`src/rtl/hi_low_game_if.sv`:
```
// rtl/hi_low_game_if.sv - player-side signal bundle for the hi/low guessing game
interface hi_low_game_if #(
    parameter int WIDTH = 4
);
    logic [WIDTH-1:0] seed;
    logic             new_game;
    logic [WIDTH-1:0] guess;
    logic             guess_valid;
    logic             playing;
    logic             hi;
    logic             lo;
    logic             win;
    logic             lose;
    logic [3:0]       guesses_left;
    logic [WIDTH-1:0] rand_num;

    modport master (
        output seed, new_game, guess, guess_valid,
        input  playing, hi, lo, win, lose, guesses_left, rand_num
    );

    modport slave (
        input  seed, new_game, guess, guess_valid,
        output playing, hi, lo, win, lose, guesses_left, rand_num
    );
endinterface

```
`src/rtl/hi_low_game.sv`:
```
// rtl/hi_low_game.sv - LFSR-seeded hi/low guessing game with registered outputs
module hi_low_game #(
    parameter int               WIDTH       = 4,
    parameter int               MAX_GUESSES = 4,
    parameter logic [WIDTH-1:0] TAPS        = WIDTH'(4'b1100)
) (
    input logic          clk,
    input logic          reset,
    hi_low_game_if.slave bus
);
    typedef enum logic [2:0] {IDLE, SEED, PLAY, WIN, LOSE} state_t;

    localparam logic [WIDTH-1:0] ALL_ONES  = '1;
    localparam logic [3:0]       FULL_LEFT = 4'(MAX_GUESSES);

    state_t           state_q, state_d;
    logic [WIDTH-1:0] lfsr_q, lfsr_d;
    logic             playing_q, playing_d;
    logic             hi_q, hi_d;
    logic             lo_q, lo_d;
    logic             win_q, win_d;
    logic             lose_q, lose_d;
    logic [3:0]       left_q, left_d;
    logic [WIDTH-1:0] rand_q, rand_d;

    always_ff @(posedge clk or posedge reset) begin
        if (reset) begin
            state_q   <= IDLE;
            lfsr_q    <= ALL_ONES;
            playing_q <= 1'b0;
            hi_q      <= 1'b0;
            lo_q      <= 1'b0;
            win_q     <= 1'b0;
            lose_q    <= 1'b0;
            left_q    <= 4'd0;
            rand_q    <= '0;
        end else begin
            state_q   <= state_d;
            lfsr_q    <= lfsr_d;
            playing_q <= playing_d;
            hi_q      <= hi_d;
            lo_q      <= lo_d;
            win_q     <= win_d;
            lose_q    <= lose_d;
            left_q    <= left_d;
            rand_q    <= rand_d;
        end
    end

    always_comb begin
        state_d   = state_q;
        lfsr_d    = lfsr_q;
        playing_d = playing_q;
        hi_d      = hi_q;
        lo_d      = lo_q;
        win_d     = win_q;
        lose_d    = lose_q;
        left_d    = left_q;
        rand_d    = rand_q;

        // A new game wins over everything, including a guess in the same cycle.
        if (bus.new_game) begin
            state_d   = SEED;
            lfsr_d    = (bus.seed == '0) ? ALL_ONES : bus.seed;
            playing_d = 1'b0;
            hi_d      = 1'b0;
            lo_d      = 1'b0;
            win_d     = 1'b0;
            lose_d    = 1'b0;
            left_d    = 4'd0;
            rand_d    = '0;
        end else begin
            case (state_q)
                SEED: begin
                    lfsr_d    = {lfsr_q[WIDTH-2:0], ^(lfsr_q & TAPS)};
                    state_d   = PLAY;
                    playing_d = 1'b1;
                    left_d    = FULL_LEFT;
                    hi_d      = 1'b0;
                    lo_d      = 1'b0;
                    win_d     = 1'b0;
                    lose_d    = 1'b0;
                end
                PLAY: begin
                    if (bus.guess_valid) begin
                        if (bus.guess == lfsr_q) begin
                            state_d   = WIN;
                            playing_d = 1'b0;
                            win_d     = 1'b1;
                            hi_d      = 1'b0;
                            lo_d      = 1'b0;
                            rand_d    = lfsr_q;
                        end else begin
                            hi_d = (bus.guess > lfsr_q);
                            lo_d = (bus.guess < lfsr_q);
                            if (left_q == 4'd1) begin
                                state_d   = LOSE;
                                playing_d = 1'b0;
                                lose_d    = 1'b1;
                                left_d    = 4'd0;
                                rand_d    = lfsr_q;
                            end else begin
                                left_d = left_q - 4'd1;
                            end
                        end
                    end
                end
                default: ;
            endcase
        end
    end

    assign bus.playing      = playing_q;
    assign bus.hi           = hi_q;
    assign bus.lo           = lo_q;
    assign bus.win          = win_q;
    assign bus.lose         = lose_q;
    assign bus.guesses_left = left_q;
    assign bus.rand_num     = rand_q;
endmodule
```
`src/flat_wrapper.sv`:
```
// flat-port wrapper written by rule: the top's interface ports become plain ports
module hi_low_game_flat 
#(
    parameter int               WIDTH       = 4,
    parameter int               MAX_GUESSES = 4,
    parameter logic [WIDTH-1:0] TAPS        = WIDTH'(4'b1100)
)
  (clk, reset, bus_seed, bus_new_game, bus_guess, bus_guess_valid, bus_playing, bus_hi, bus_lo, bus_win, bus_lose, bus_guesses_left, bus_rand_num);
  hi_low_game_if #(.WIDTH(WIDTH)) bus_i ();
  input logic clk;
  input logic reset;
  input wire logic [$bits(bus_i.seed)-1:0] bus_seed;
  input wire logic [$bits(bus_i.new_game)-1:0] bus_new_game;
  input wire logic [$bits(bus_i.guess)-1:0] bus_guess;
  input wire logic [$bits(bus_i.guess_valid)-1:0] bus_guess_valid;
  output wire logic [$bits(bus_i.playing)-1:0] bus_playing;
  output wire logic [$bits(bus_i.hi)-1:0] bus_hi;
  output wire logic [$bits(bus_i.lo)-1:0] bus_lo;
  output wire logic [$bits(bus_i.win)-1:0] bus_win;
  output wire logic [$bits(bus_i.lose)-1:0] bus_lose;
  output wire logic [$bits(bus_i.guesses_left)-1:0] bus_guesses_left;
  output wire logic [$bits(bus_i.rand_num)-1:0] bus_rand_num;
  assign bus_i.seed = bus_seed;
  assign bus_i.new_game = bus_new_game;
  assign bus_i.guess = bus_guess;
  assign bus_i.guess_valid = bus_guess_valid;
  assign bus_playing = bus_i.playing;
  assign bus_hi = bus_i.hi;
  assign bus_lo = bus_i.lo;
  assign bus_win = bus_i.win;
  assign bus_lose = bus_i.lose;
  assign bus_guesses_left = bus_i.guesses_left;
  assign bus_rand_num = bus_i.rand_num;
  hi_low_game #(.WIDTH(WIDTH), .MAX_GUESSES(MAX_GUESSES), .TAPS(TAPS)) u_core (.clk(clk), .reset(reset), .bus(bus_i));
endmodule
```
`config.mk`:
```
export PLATFORM = ihp-sg13g2
export DESIGN_NAME = hi_low_game_flat
export DESIGN_NICKNAME = d
export VERILOG_FILES = /design/src/rtl/hi_low_game_if.sv /design/src/rtl/hi_low_game.sv /design/src/flat_wrapper.sv
export SDC_FILE = /design/constraint.sdc
export NUM_CORES = 1
export LEC_CHECK = 0
export BUFFER_PORTS_ARGS = -buffer_cell sg13g2_buf_4
export CORE_MARGIN = 22
export CORE_UTILIZATION = 40
export CTS_BUF_LIST = sg13g2_buf_4 sg13g2_buf_8 sg13g2_buf_16
export CTS_CLUSTER_SIZE = 5
export DETAILED_ROUTE_END_ITERATION = 8
export PLACE_DENSITY = 0.65
export SLEW_MARGIN = 20
export SYNTH_ARGS = -nofsm -noshare
export SYNTH_HDL_FRONTEND = slang
export SYNTH_SLANG_ARGS = --single-unit
```
`constraint.sdc`:
```
create_clock -name clk -period 1.97 [get_ports clk]
set_input_delay 0 -clock clk [delete_from_list [all_inputs] [get_ports clk]]
set_output_delay 0 -clock clk [all_outputs]
set_load 0.02 [all_outputs]
```
`ihp-sg13g2_excerpts/config.mk`:
```
# Excerpt of ihp-sg13g2/config.mk
# The design's config.mk overrides what is set with ?=.
export DONT_USE_CELLS += \
sg13g2_lgcp_1 \
sg13g2_sighold \
sg13g2_slgcp_1 \
sg13g2_dfrbp_2
export MIN_ROUTING_LAYER    ?= Metal2
export MAX_ROUTING_LAYER    ?= Metal5
```
`ihp-sg13g2_excerpts/tech.lef`:
```
# Excerpt of ihp-sg13g2/lef/sg13g2_tech.lef
LAYER Metal2
  TYPE ROUTING ;
  DIRECTION VERTICAL ;
  PITCH 0.48 ;
  WIDTH 0.20 ;
END Metal2
LAYER Metal3
  TYPE ROUTING ;
  DIRECTION HORIZONTAL ;
  PITCH 0.42 ;
  WIDTH 0.20 ;
END Metal3
LAYER Metal4
  TYPE ROUTING ;
  DIRECTION VERTICAL ;
  PITCH 0.48 ;
  WIDTH 0.20 ;
END Metal4
LAYER Metal5
  TYPE ROUTING ;
  DIRECTION HORIZONTAL ;
  PITCH 0.42 ;
  WIDTH 0.20 ;
END Metal5
# Excerpt of ihp-sg13g2/lef/sg13g2_stdcell.lef
SITE CoreSite
  CLASS CORE ;
  SIZE 0.48 BY 3.78 ;
END CoreSite
```
`ihp-sg13g2_excerpts/setRC.tcl`:
```
# Excerpt of ihp-sg13g2/setRC.tcl
# kohm/um and pF/um, for estimates until the routed wires are extracted.
set_layer_rc -layer Metal2 -resistance 2.53519E-03 -capacitance 1.69121E-04
set_layer_rc -layer Metal3 -resistance 1.54329E-03 -capacitance 1.82832E-04
set_layer_rc -layer Metal4 -resistance 6.31424E-04 -capacitance 1.66454E-04
set_layer_rc -layer Metal5 -resistance 6.84051E-04 -capacitance 8.57431E-05
set_wire_rc -signal -resistance 2.07259E-03 -capacitance 1.73072E-04
set_wire_rc -clock -resistance 2.48603E-03 -capacitance 1.44812E-04
```
`ihp-sg13g2_excerpts/cells.lib`:
```
/* An excerpt, not the whole library; the values are those that the flow read. It holds, for a
   selection of cell families, the type with the most total area after synthesis. Some cells of the
   worst setup path after synthesis are included. Delay tables are given for some arcs of that path.
   Of an arc's conditions, only those that set its delay on the path are kept. Other cells,
   attributes and tables are omitted. */
/* ihp-sg13g2/lib/sg13g2_stdcell_typ_1p20V_25C.lib */
library (sg13g2_stdcell_typ_1p20V_25C) {
  delay_model : table_lookup;
  capacitive_load_unit (1,pf);
  leakage_power_unit : "1pW";
  time_unit : "1ns";
  voltage_unit : "1V";
  nom_temperature : 25;
  nom_voltage : 1.2;
  operating_conditions (sg13g2_stdcell_typ_1p20V_25C) {
    process : 1;
    temperature : 25;
    voltage : 1.2;
  }
  lu_table_template (TIMING_DELAY_7x7ds1) {
    variable_1 : input_net_transition;
    variable_2 : total_output_net_capacitance;
  }
  cell (sg13g2_a21o_1) {
    area : 12.7008;
    pin (X) {
      direction : "output";
      function : "((A1*A2)+B1)";
      max_capacitance : 0.3;
      timing () {
        related_pin : "A1";
        timing_sense : positive_unate;
        timing_type : combinational;
        when : "!B1";
        cell_rise (TIMING_DELAY_7x7ds1) {
          index_1 ("0.0186, 0.0966, 0.174, 0.3294, 0.6408, 1.263, 2.5074");
          index_2 ("0.001, 0.0234, 0.039, 0.0648, 0.108, 0.18, 0.3");
          values ( \
            "0.0807687, 0.15146, 0.195473, 0.267231, 0.386899, 0.586296, 0.918436", \
            "0.116643, 0.187459, 0.231451, 0.303439, 0.423359, 0.623019, 0.954578", \
            "0.142067, 0.214006, 0.258032, 0.330026, 0.450148, 0.649615, 0.981533", \
            "0.179515, 0.252822, 0.297045, 0.368987, 0.488854, 0.688005, 1.02054", \
            "0.23237, 0.310828, 0.354629, 0.426105, 0.545922, 0.745166, 1.07728", \
            "0.304206, 0.395567, 0.439475, 0.510596, 0.629839, 0.829268, 1.1608", \
            "0.396364, 0.507762, 0.554141, 0.625639, 0.74573, 0.944857, 1.27636" \
          );
        }
      }
    }
    pin (A1) {
      direction : "input";
      capacitance : 0.00271758;
    }
    pin (A2) {
      direction : "input";
      capacitance : 0.00280734;
    }
    pin (B1) {
      direction : "input";
      capacitance : 0.00263163;
    }
  }
  cell (sg13g2_a21oi_1) {
    area : 9.072;
    cell_leakage_power : 114.477;
    pin (Y) {
      direction : "output";
      function : "!((A1*A2)+B1)";
      max_capacitance : 0.3;
    }
    pin (A1) {
      direction : "input";
      capacitance : 0.00301392;
    }
    pin (A2) {
      direction : "input";
      capacitance : 0.00304949;
    }
    pin (B1) {
      direction : "input";
      capacitance : 0.00287829;
    }
  }
  cell (sg13g2_dfrbpq_1) {
    area : 48.9888;
    cell_leakage_power : 510.516;
    pin (Q) {
      direction : "output";
      function : "IQ";
      max_capacitance : 0.3;
      timing () {
        related_pin : "CLK";
        timing_sense : non_unate;
        timing_type : rising_edge;
        cell_rise (TIMING_DELAY_7x7ds1) {
          index_1 ("0.0186, 0.0966, 0.174, 0.3294, 0.6408, 1.263, 2.5074");
          index_2 ("0.001, 0.0234, 0.039, 0.0648, 0.108, 0.18, 0.3");
          values ( \
            "0.156312, 0.221556, 0.264872, 0.336742, 0.456284, 0.655461, 0.98727", \
            "0.193883, 0.259702, 0.303134, 0.374646, 0.494267, 0.693571, 1.02603", \
            "0.219552, 0.28525, 0.328671, 0.400172, 0.519756, 0.718981, 1.05283", \
            "0.258003, 0.323679, 0.367198, 0.438686, 0.558207, 0.75734, 1.0894", \
            "0.313349, 0.378983, 0.422406, 0.494019, 0.613563, 0.812697, 1.14462", \
            "0.389671, 0.455303, 0.498808, 0.570266, 0.689911, 0.889149, 1.22102", \
            "0.492522, 0.55849, 0.601935, 0.673454, 0.793027, 0.992345, 1.32417" \
          );
        }
      }
    }
    pin (CLK) {
      direction : "input";
      capacitance : 0.00276968;
    }
    pin (D) {
      direction : "input";
      capacitance : 0.00141962;
    }
    pin (RESET_B) {
      direction : "input";
      capacitance : 0.00508666;
    }
    ff (IQ,IQN) {
      clear : "RESET_B'";
      clocked_on : "CLK";
      next_state : "D";
    }
  }
  cell (sg13g2_nor2_1) {
    area : 7.2576;
    cell_leakage_power : 82.9235;
    pin (Y) {
      direction : "output";
      function : "!(A+B)";
      max_capacitance : 0.3;
    }
    pin (A) {
      direction : "input";
      capacitance : 0.00304068;
    }
    pin (B) {
      direction : "input";
      capacitance : 0.00291906;
    }
  }
  cell (sg13g2_or3_1) {
    area : 12.7008;
    pin (X) {
      direction : "output";
      function : "(A+B+C)";
      max_capacitance : 0.3;
      timing () {
        related_pin : "B";
        timing_sense : positive_unate;
        timing_type : combinational;
        cell_rise (TIMING_DELAY_7x7ds1) {
          index_1 ("0.0186, 0.0966, 0.174, 0.3294, 0.6408, 1.263, 2.5074");
          index_2 ("0.001, 0.0234, 0.039, 0.0648, 0.108, 0.18, 0.3");
          values ( \
            "0.0619402, 0.128653, 0.172164, 0.243598, 0.363272, 0.562185, 0.893444", \
            "0.100845, 0.168181, 0.211721, 0.283231, 0.402853, 0.602032, 0.933461", \
            "0.126526, 0.195142, 0.23864, 0.310164, 0.429851, 0.628781, 0.960133", \
            "0.163857, 0.234807, 0.278529, 0.349822, 0.469597, 0.668609, 0.99984", \
            "0.215214, 0.293916, 0.336869, 0.407926, 0.527219, 0.72569, 1.05838", \
            "0.282335, 0.375686, 0.420568, 0.491051, 0.610327, 0.807465, 1.13818", \
            "0.368748, 0.485311, 0.533065, 0.603755, 0.722969, 0.921257, 1.25198" \
          );
        }
      }
    }
    pin (A) {
      direction : "input";
      capacitance : 0.00259423;
    }
    pin (B) {
      direction : "input";
      capacitance : 0.00252763;
    }
    pin (C) {
      direction : "input";
      capacitance : 0.00240308;
    }
  }
}
```
After elaboration in Yosys (flattened, before gate mapping)
Index checks and enable logic that the tools add are counted.
{"block": "classes", "n_addsub": 1, "order_cmp": 2, "n_eq_ne": 9, "muxes": 40, "n_reduce_logical": 13}
{"op": "$mux W4", "count": 12}
{"op": "$mux W1", "count": 17}
{"op": "$mux W3", "count": 4}
{"op": "$reduce_and A3 Y1", "count": 4}
{"op": "$pmux W1 S2", "count": 5}
{"op": "$pmux W4 S2", "count": 1}
{"op": "$ne A3 B2 Y1 const B", "count": 2}
{"op": "$ne A3 B3 Y1 const B", "count": 2}
{"op": "$pmux W3 S2", "count": 1}
{"op": "$reduce_bool A2 Y1", "count": 3}
{"op": "$reduce_bool A3 Y1", "count": 2}
{"op": "$eq A4 B1 Y1 const B", "count": 1}
{"op": "$eq A4 B4 Y1", "count": 1}
{"op": "$gt A4 B4 Y1", "count": 1}
{"op": "$logic_not A4 Y1", "count": 1}
{"op": "$lt A4 B4 Y1", "count": 1}
{"op": "$ne A4 B2 Y1 const B", "count": 1}
{"op": "$reduce_and A4 Y1", "count": 1}
{"op": "$reduce_xor A4 Y1", "count": 1}
{"op": "$sub A4 B1 Y4 const B", "count": 1}
{"op": "$eq A3 B1 Y1 const B", "count": 1}
{"op": "$eq A3 B2 Y1 const B", "count": 1}
{"op": "$reduce_and A2 Y1", "count": 1}
{"block": "word_totals", "register_bits": 20, "inputBits": 12, "out_inout_bits": 13, "word_cells": 74}

Depth between registers and ports, before layout
{"block": "logic_depth", "word_depth": 6, "ltp_mapped": 6, "mapped_depth_nobuf": 5}

Worst setup path before layout
Ideal clock, no wire load.
{"block": "synth_path", "path_kind": "register to register", "start": "register u_core.lfsr_q[2]", "end": "register u_core.left_q[3] (netlist: u_core.bus.guesses_left[3])", "setup_time_ns": 0.125, "t_arrival_ns": 0.903, "t_required_ns": 1.845, "setup_slack_ns": 0.943, "stages_incl_launch_ff": 7, "n_path_buf": 1, "synth_period_minus_slack_ns": 1.027, "cell_sequence": "dfrbpq_1 -> xor2_1 -> and4_1 -> buf_2 -> a21o_1 -> or3_1 -> a21oi_1"}
{"block": "synth_via", "elab_chain_cells": 3}
{"element": "start: declaration", "line": "hi_low_game.sv:17", "source": "logic [WIDTH-1:0] lfsr_q, lfsr_d;"}
{"element": "start signal: assignment", "line": "hi_low_game.sv:39", "source": "lfsr_q <= lfsr_d;"}
{"element": "$eq A4 B4 Y1", "line": "hi_low_game.sv:86", "source": "if (bus.guess == lfsr_q) begin"}
{"element": "$ne A3 B3 Y1 (no line)"}
{"element": "$reduce_and A3 Y1 (no line)"}
{"element": "end signal: assignment", "line": "hi_low_game.sv:45", "source": "left_q <= left_d;"}
{"element": "end: declaration", "line": "hi_low_game.sv:23", "source": "logic [3:0] left_q, left_d;"}
Every way passes these cells.
A chain may end at the register's enable or synchronous reset.

Final worst setup path
{"block": "layout_path", "start": "register u_core.lfsr_q[2]", "end": "register u_core.rand_q[1] (netlist: u_core.bus.rand_num[1])"}
{"block": "layout_via", "elab_chain_cells": 5, "word_cells_on_any_way": 7, "cone_classes": "1 x eq/ne; 4 x mux; 2 x reduce/logical"}
{"element": "$eq A4 B4 Y1 *", "line": "hi_low_game.sv:86"}
{"element": "$mux W4", "line": "hi_low_game.sv:86"}
{"element": "$mux W4", "line": "hi_low_game.sv:85", "source": "if (bus.guess_valid) begin"}
{"element": "$mux W4", "line": "hi_low_game.sv:73", "source": "case (state_q)"}
{"element": "$mux W4", "line": "hi_low_game.sv:62", "source": "if (bus.new_game) begin"}
{"element": "end signal: assignment", "line": "hi_low_game.sv:46", "source": "rand_q <= rand_d;"}
{"element": "end: declaration", "line": "hi_low_game.sv:24", "source": "logic [WIDTH-1:0] rand_q, rand_d;"}
Every way passes the cells marked *; elsewhere a longest branch is shown, timed or not. The select of a mux whose other input is x is not followed.

Use of the excerpt's cells after synthesis
{"cell_type": "dfrbpq_1", "count": 20, "total_area_um2": 979.8}
{"cell_type": "nor2_1", "count": 17, "total_area_um2": 123.4}
{"cell_type": "a21oi_1", "count": 13, "total_area_um2": 117.9}
{"cell_type": "a21o_1", "count": 7, "total_area_um2": 88.9}
{"cell_type": "or3_1", "count": 1, "total_area_um2": 12.7}
{"cell_type": "types not in the excerpt (20)", "count": 64, "total_area_um2": 656.8}
{"cell_type": "total", "count": 122, "total_area_um2": 1979.5}

Slew, load and delay along the worst setup path after synthesis
Ideal clock, no wire load.
{"block": "synth_launch", "path_kind": "register to register", "launch_clk_at_ns": 0.0000}
{"cell_type": "dfrbpq_1", "arc": "CLK->Q", "edges": "rise->rise", "input_slew_ns": 0.0000, "fanout": 7, "load_cap_pF": 0.0269, "cell_delay_ns": 0.2221, "out_arrival_ns": 0.2221}
{"cell_type": "xor2_1", "arc": "A->X", "edges": "rise->rise", "input_slew_ns": 0.1170, "fanout": 2, "load_cap_pF": 0.0056, "cell_delay_ns": 0.1428, "out_arrival_ns": 0.3648}
{"cell_type": "and4_1", "arc": "B->X", "edges": "rise->rise", "input_slew_ns": 0.0812, "fanout": 1, "load_cap_pF": 0.0027, "cell_delay_ns": 0.1574, "out_arrival_ns": 0.5223}
{"cell_type": "buf_2", "arc": "A->X", "edges": "rise->rise", "input_slew_ns": 0.0381, "fanout": 8, "load_cap_pF": 0.0253, "cell_delay_ns": 0.1028, "out_arrival_ns": 0.6251}
{"cell_type": "a21o_1", "arc": "A1->X", "edges": "rise->rise", "input_slew_ns": 0.0628, "fanout": 4, "load_cap_pF": 0.0120, "cell_delay_ns": 0.1358, "out_arrival_ns": 0.7609}
{"cell_type": "or3_1", "arc": "B->X", "edges": "rise->rise", "input_slew_ns": 0.0673, "fanout": 1, "load_cap_pF": 0.0031, "cell_delay_ns": 0.0925, "out_arrival_ns": 0.8534}
{"cell_type": "a21oi_1", "arc": "A2->Y", "edges": "rise->fall", "input_slew_ns": 0.0284, "fanout": 1, "load_cap_pF": 0.0014, "cell_delay_ns": 0.0492, "out_arrival_ns": 0.9026}
{"block": "synth_capture", "t_arrival_ns": 0.9026, "t_required_ns": 1.8452, "setup_slack_ns": 0.9427}

==> run metrics <==
Residual DRC=0; Clock Latency Late Sink=0.19 ns; GRT Util Overall=4.453%; crit path max fanout=7; Flop pwr share=56.1%; maximum vdd drop=3.191 mV; Overflow after GRT=0; Synthesized Nets=roughly 130; Synth area leader=dfrbpq_1; DRT Pass-1 Iters=4; num ports=25; Core Area=approximately 4800 um^2; quantity of hold-fixing buffers added after cts=3; CTS tree=done; final period utilization=about three fifths; ANT cells=0; Max Cap Viol=0; first-pass GRT wire length=around 6000 um; status=completed; Seq/Total Area, Yosys=49.50%; endpoints failing setup=0; Total Wirelength=3848 um; CTS Buf Count=5; dpl cells=147; footprint of the multi-input gates=just under 1000 um^2; most common cell after layout, fill and taps aside=buf_4; crit path launch type=flop; Mapped Cells=about 120; measured slew at the worst slew-check pin=0.3592 ns; #FFs+latches synth=20; Resize count post-CTS=0; Slowest-stage cell, CP=dfrbpq_1; Worst Path Arrival=roughly 1.3 ns; synth unique cells=25; GPL Wtd Cong=approximately 0.50; Fin Clk Skew=around 0.0014 ns; Psw=0.0003687 W; Routed Antenna Nets=0; Clock Sinks=20; Internal Power=between 0.0009 and 0.001 W; cell family with most CP delay=compound AO/OA/AOI/OAI gates; Initial Util=approximately two fifths; H-tree Lvls=2; commonest cells after routing, fill and taps aside=29 x buf_4, 20 x dfrbpq_1, 17 x nor2_1; clock buffer depth=2; Yosys top cell area share=around half; fmax=about 0.82 GHz; clock power share=13.2%; max-fanout violation count=0; vias per inst=6.110; max-slew violation count=0; initial drt markers=slightly above 50; routed vias=between 900 and 1k; register area=slightly below 1000 um^2; mean post-synth cell area=~16 um^2; Die X=about 110 um; count of input and output buffers=24; # fillers=approximately 270; tapcell count=0; fin cells=between 150 and 200; Worst Path Buf+Inv=0; crit path cell chain=xor2_1 > nand4_1 > a21oi_2 > o21ai_1 > a21o_1; vias in the first global route=~990; Hold Vio Cnt, Final=0; Setup Buffers After CTS=0; logic gate share of total power=a little under a third; FP Rows=18; Area growth, synth to finish=23.92%; layout cell share with drive strength beyond 1=20.65%; final core occ=51.45%; Chip Height=about 110 um; unrepaired setup endpoints after global routing=false; worst hold path type=in2reg; initial antenna violation count=0; total leakage power=159.8 nW; setup_tns=0 ns; flop2flop setup slack=~0.76 ns; DP HPWL=3063 um; Sw Share=about 28%; root buffer cell=buf_4; slew margin rel.=a little under nine tenths; WL/cell=approximately 25 um; Syn Std Cell Area=1980 um^2; Crit. End Element=flop; crit-path max cell delay=between 0.2 and 0.3 ns; power density cells=approximately 550 nW/um^2; dominant cells by area after synthesis=dfrbpq_1 49%, nor2_1 6.2%, a21oi_1 6.0%; kind of critical path=reg2reg; final worst path period need=around 1.2 ns; Clk pin slew, worst setup/hold paths=0.04 ns; largest net degree at the start of global routing=9; Die ar.=~13000 um^2; Synth Flop Type=dfrbpq_1; Critical Path RT=between 2 and 2.5 ns; Syn. warnings=1; nets=around 170
-- layout make-up --
cell class,count,share of cell area [%]
clock buffers,5,2.959
inverters,3,0.6657
multi-input cells,97,39.35
flip-flops and latches,20,39.94
repair buffers,30,17.09
-- synthesized netlist by cell type (2+ instances only) --
cell,n
a221oi_1,3
mux2_1,4
a21o_1,7
buf_2,2
o21ai_1,12
inv_1,3
a21oi_1,13
or2_1,3
xor2_1,4
nand2b_1,4
dfrbpq_1,20
nor2b_1,3
and4_1,2
nor3_1,3
nand2_1,11
nor2_1,17
and2_1,3
-- power by group through the flow --
stage | sequential (W) | combinational, W | clock, W
after detailed placement | 0.000761 | 0.000406 | 0
after CTS | 0.000755 | 0.000412 | 0.000183
after global placement | 0.000759 | 0.000402 | 0
after floorplan | 0.000762 | 0.000260 | 0
final | 0.000752 | 0.000411 | 0.000177
after global routing | 0.000764 | 0.000450 | 0.000199
-- routing by layer --
layer | wire length, um | vias up | GRT usage, %
Metal5 | 0 | - | 0
Metal3 | 1669 | 11 | 6.957
Metal1 | - | 511 | -
Metal4 | 84 | 0 | 0
Metal2 | 2094 | 425 | 11.44
-- state kept, by name, indices dropped and copies added, names as in the netlist --
signal                   cells
u_core.bus.lose              1
u_core.bus.hi                1
u_core.bus.win               1
u_core.state_q               3
u_core.bus.rand_num          4
u_core.lfsr_q                4
u_core.bus.playing           1
u_core.bus.lo                1
u_core.bus.guesses_left      4
-- worst min-delay path: stages --
cell	delay, ns
buf_4	0.07
or2_1	0.07
a21oi_1	0.05
-- through the flow --
stage / hold WS (ns) / cell area [um^2] / setup WS [ns] / total power, W
2_1_floorplan: 0.08148 / 1980 / 0.9427 / 0.001022
3_3_place_gp: 0.1520 / 2332 / 0.7854 / 0.001161
3_5_place_dp: 0.1527 / 2332 / 0.7685 / 0.001167
4_1_cts: 0.02014 / 2453 / 0.7511 / 0.001350
5_1_grt: 0.02212 / 2453 / 0.6392 / 0.001413
6_report: 0.02989 / 2453 / 0.7551 / 0.001340
-- cells by family after synthesis --
family | synth area share (%)
and+or+nand+nor | 22.00
xor gates and xnor gates | 3.666
buffers and inverters | 1.742
muxes | 3.666
DFF | 49.50
AOI/OAI and AO/OA | 19.43
-- final timing paths --
kind                                               from                                  to  depth (start not counted)
max in group asynchronous                         reset      u_core.bus.playing$_DFFE_PP0P_                          3
max reg2reg                u_core.lfsr_q[2]$_DFFE_PP1P_  u_core.bus.rand_num[1]$_DFFE_PP0P_                          5
min in group asynchronous                         reset  u_core.bus.rand_num[0]$_DFFE_PP0P_                          2
max                        u_core.lfsr_q[2]$_DFFE_PP1P_  u_core.bus.rand_num[1]$_DFFE_PP0P_                          5
min reg2reg                 u_core.bus.lose$_DFFE_PP0P_         u_core.bus.lose$_DFFE_PP0P_                          2
min                                         bus_seed[2]        u_core.lfsr_q[2]$_DFFE_PP1P_                          3
No activity file was read; power rests on OpenSTA's default activity.
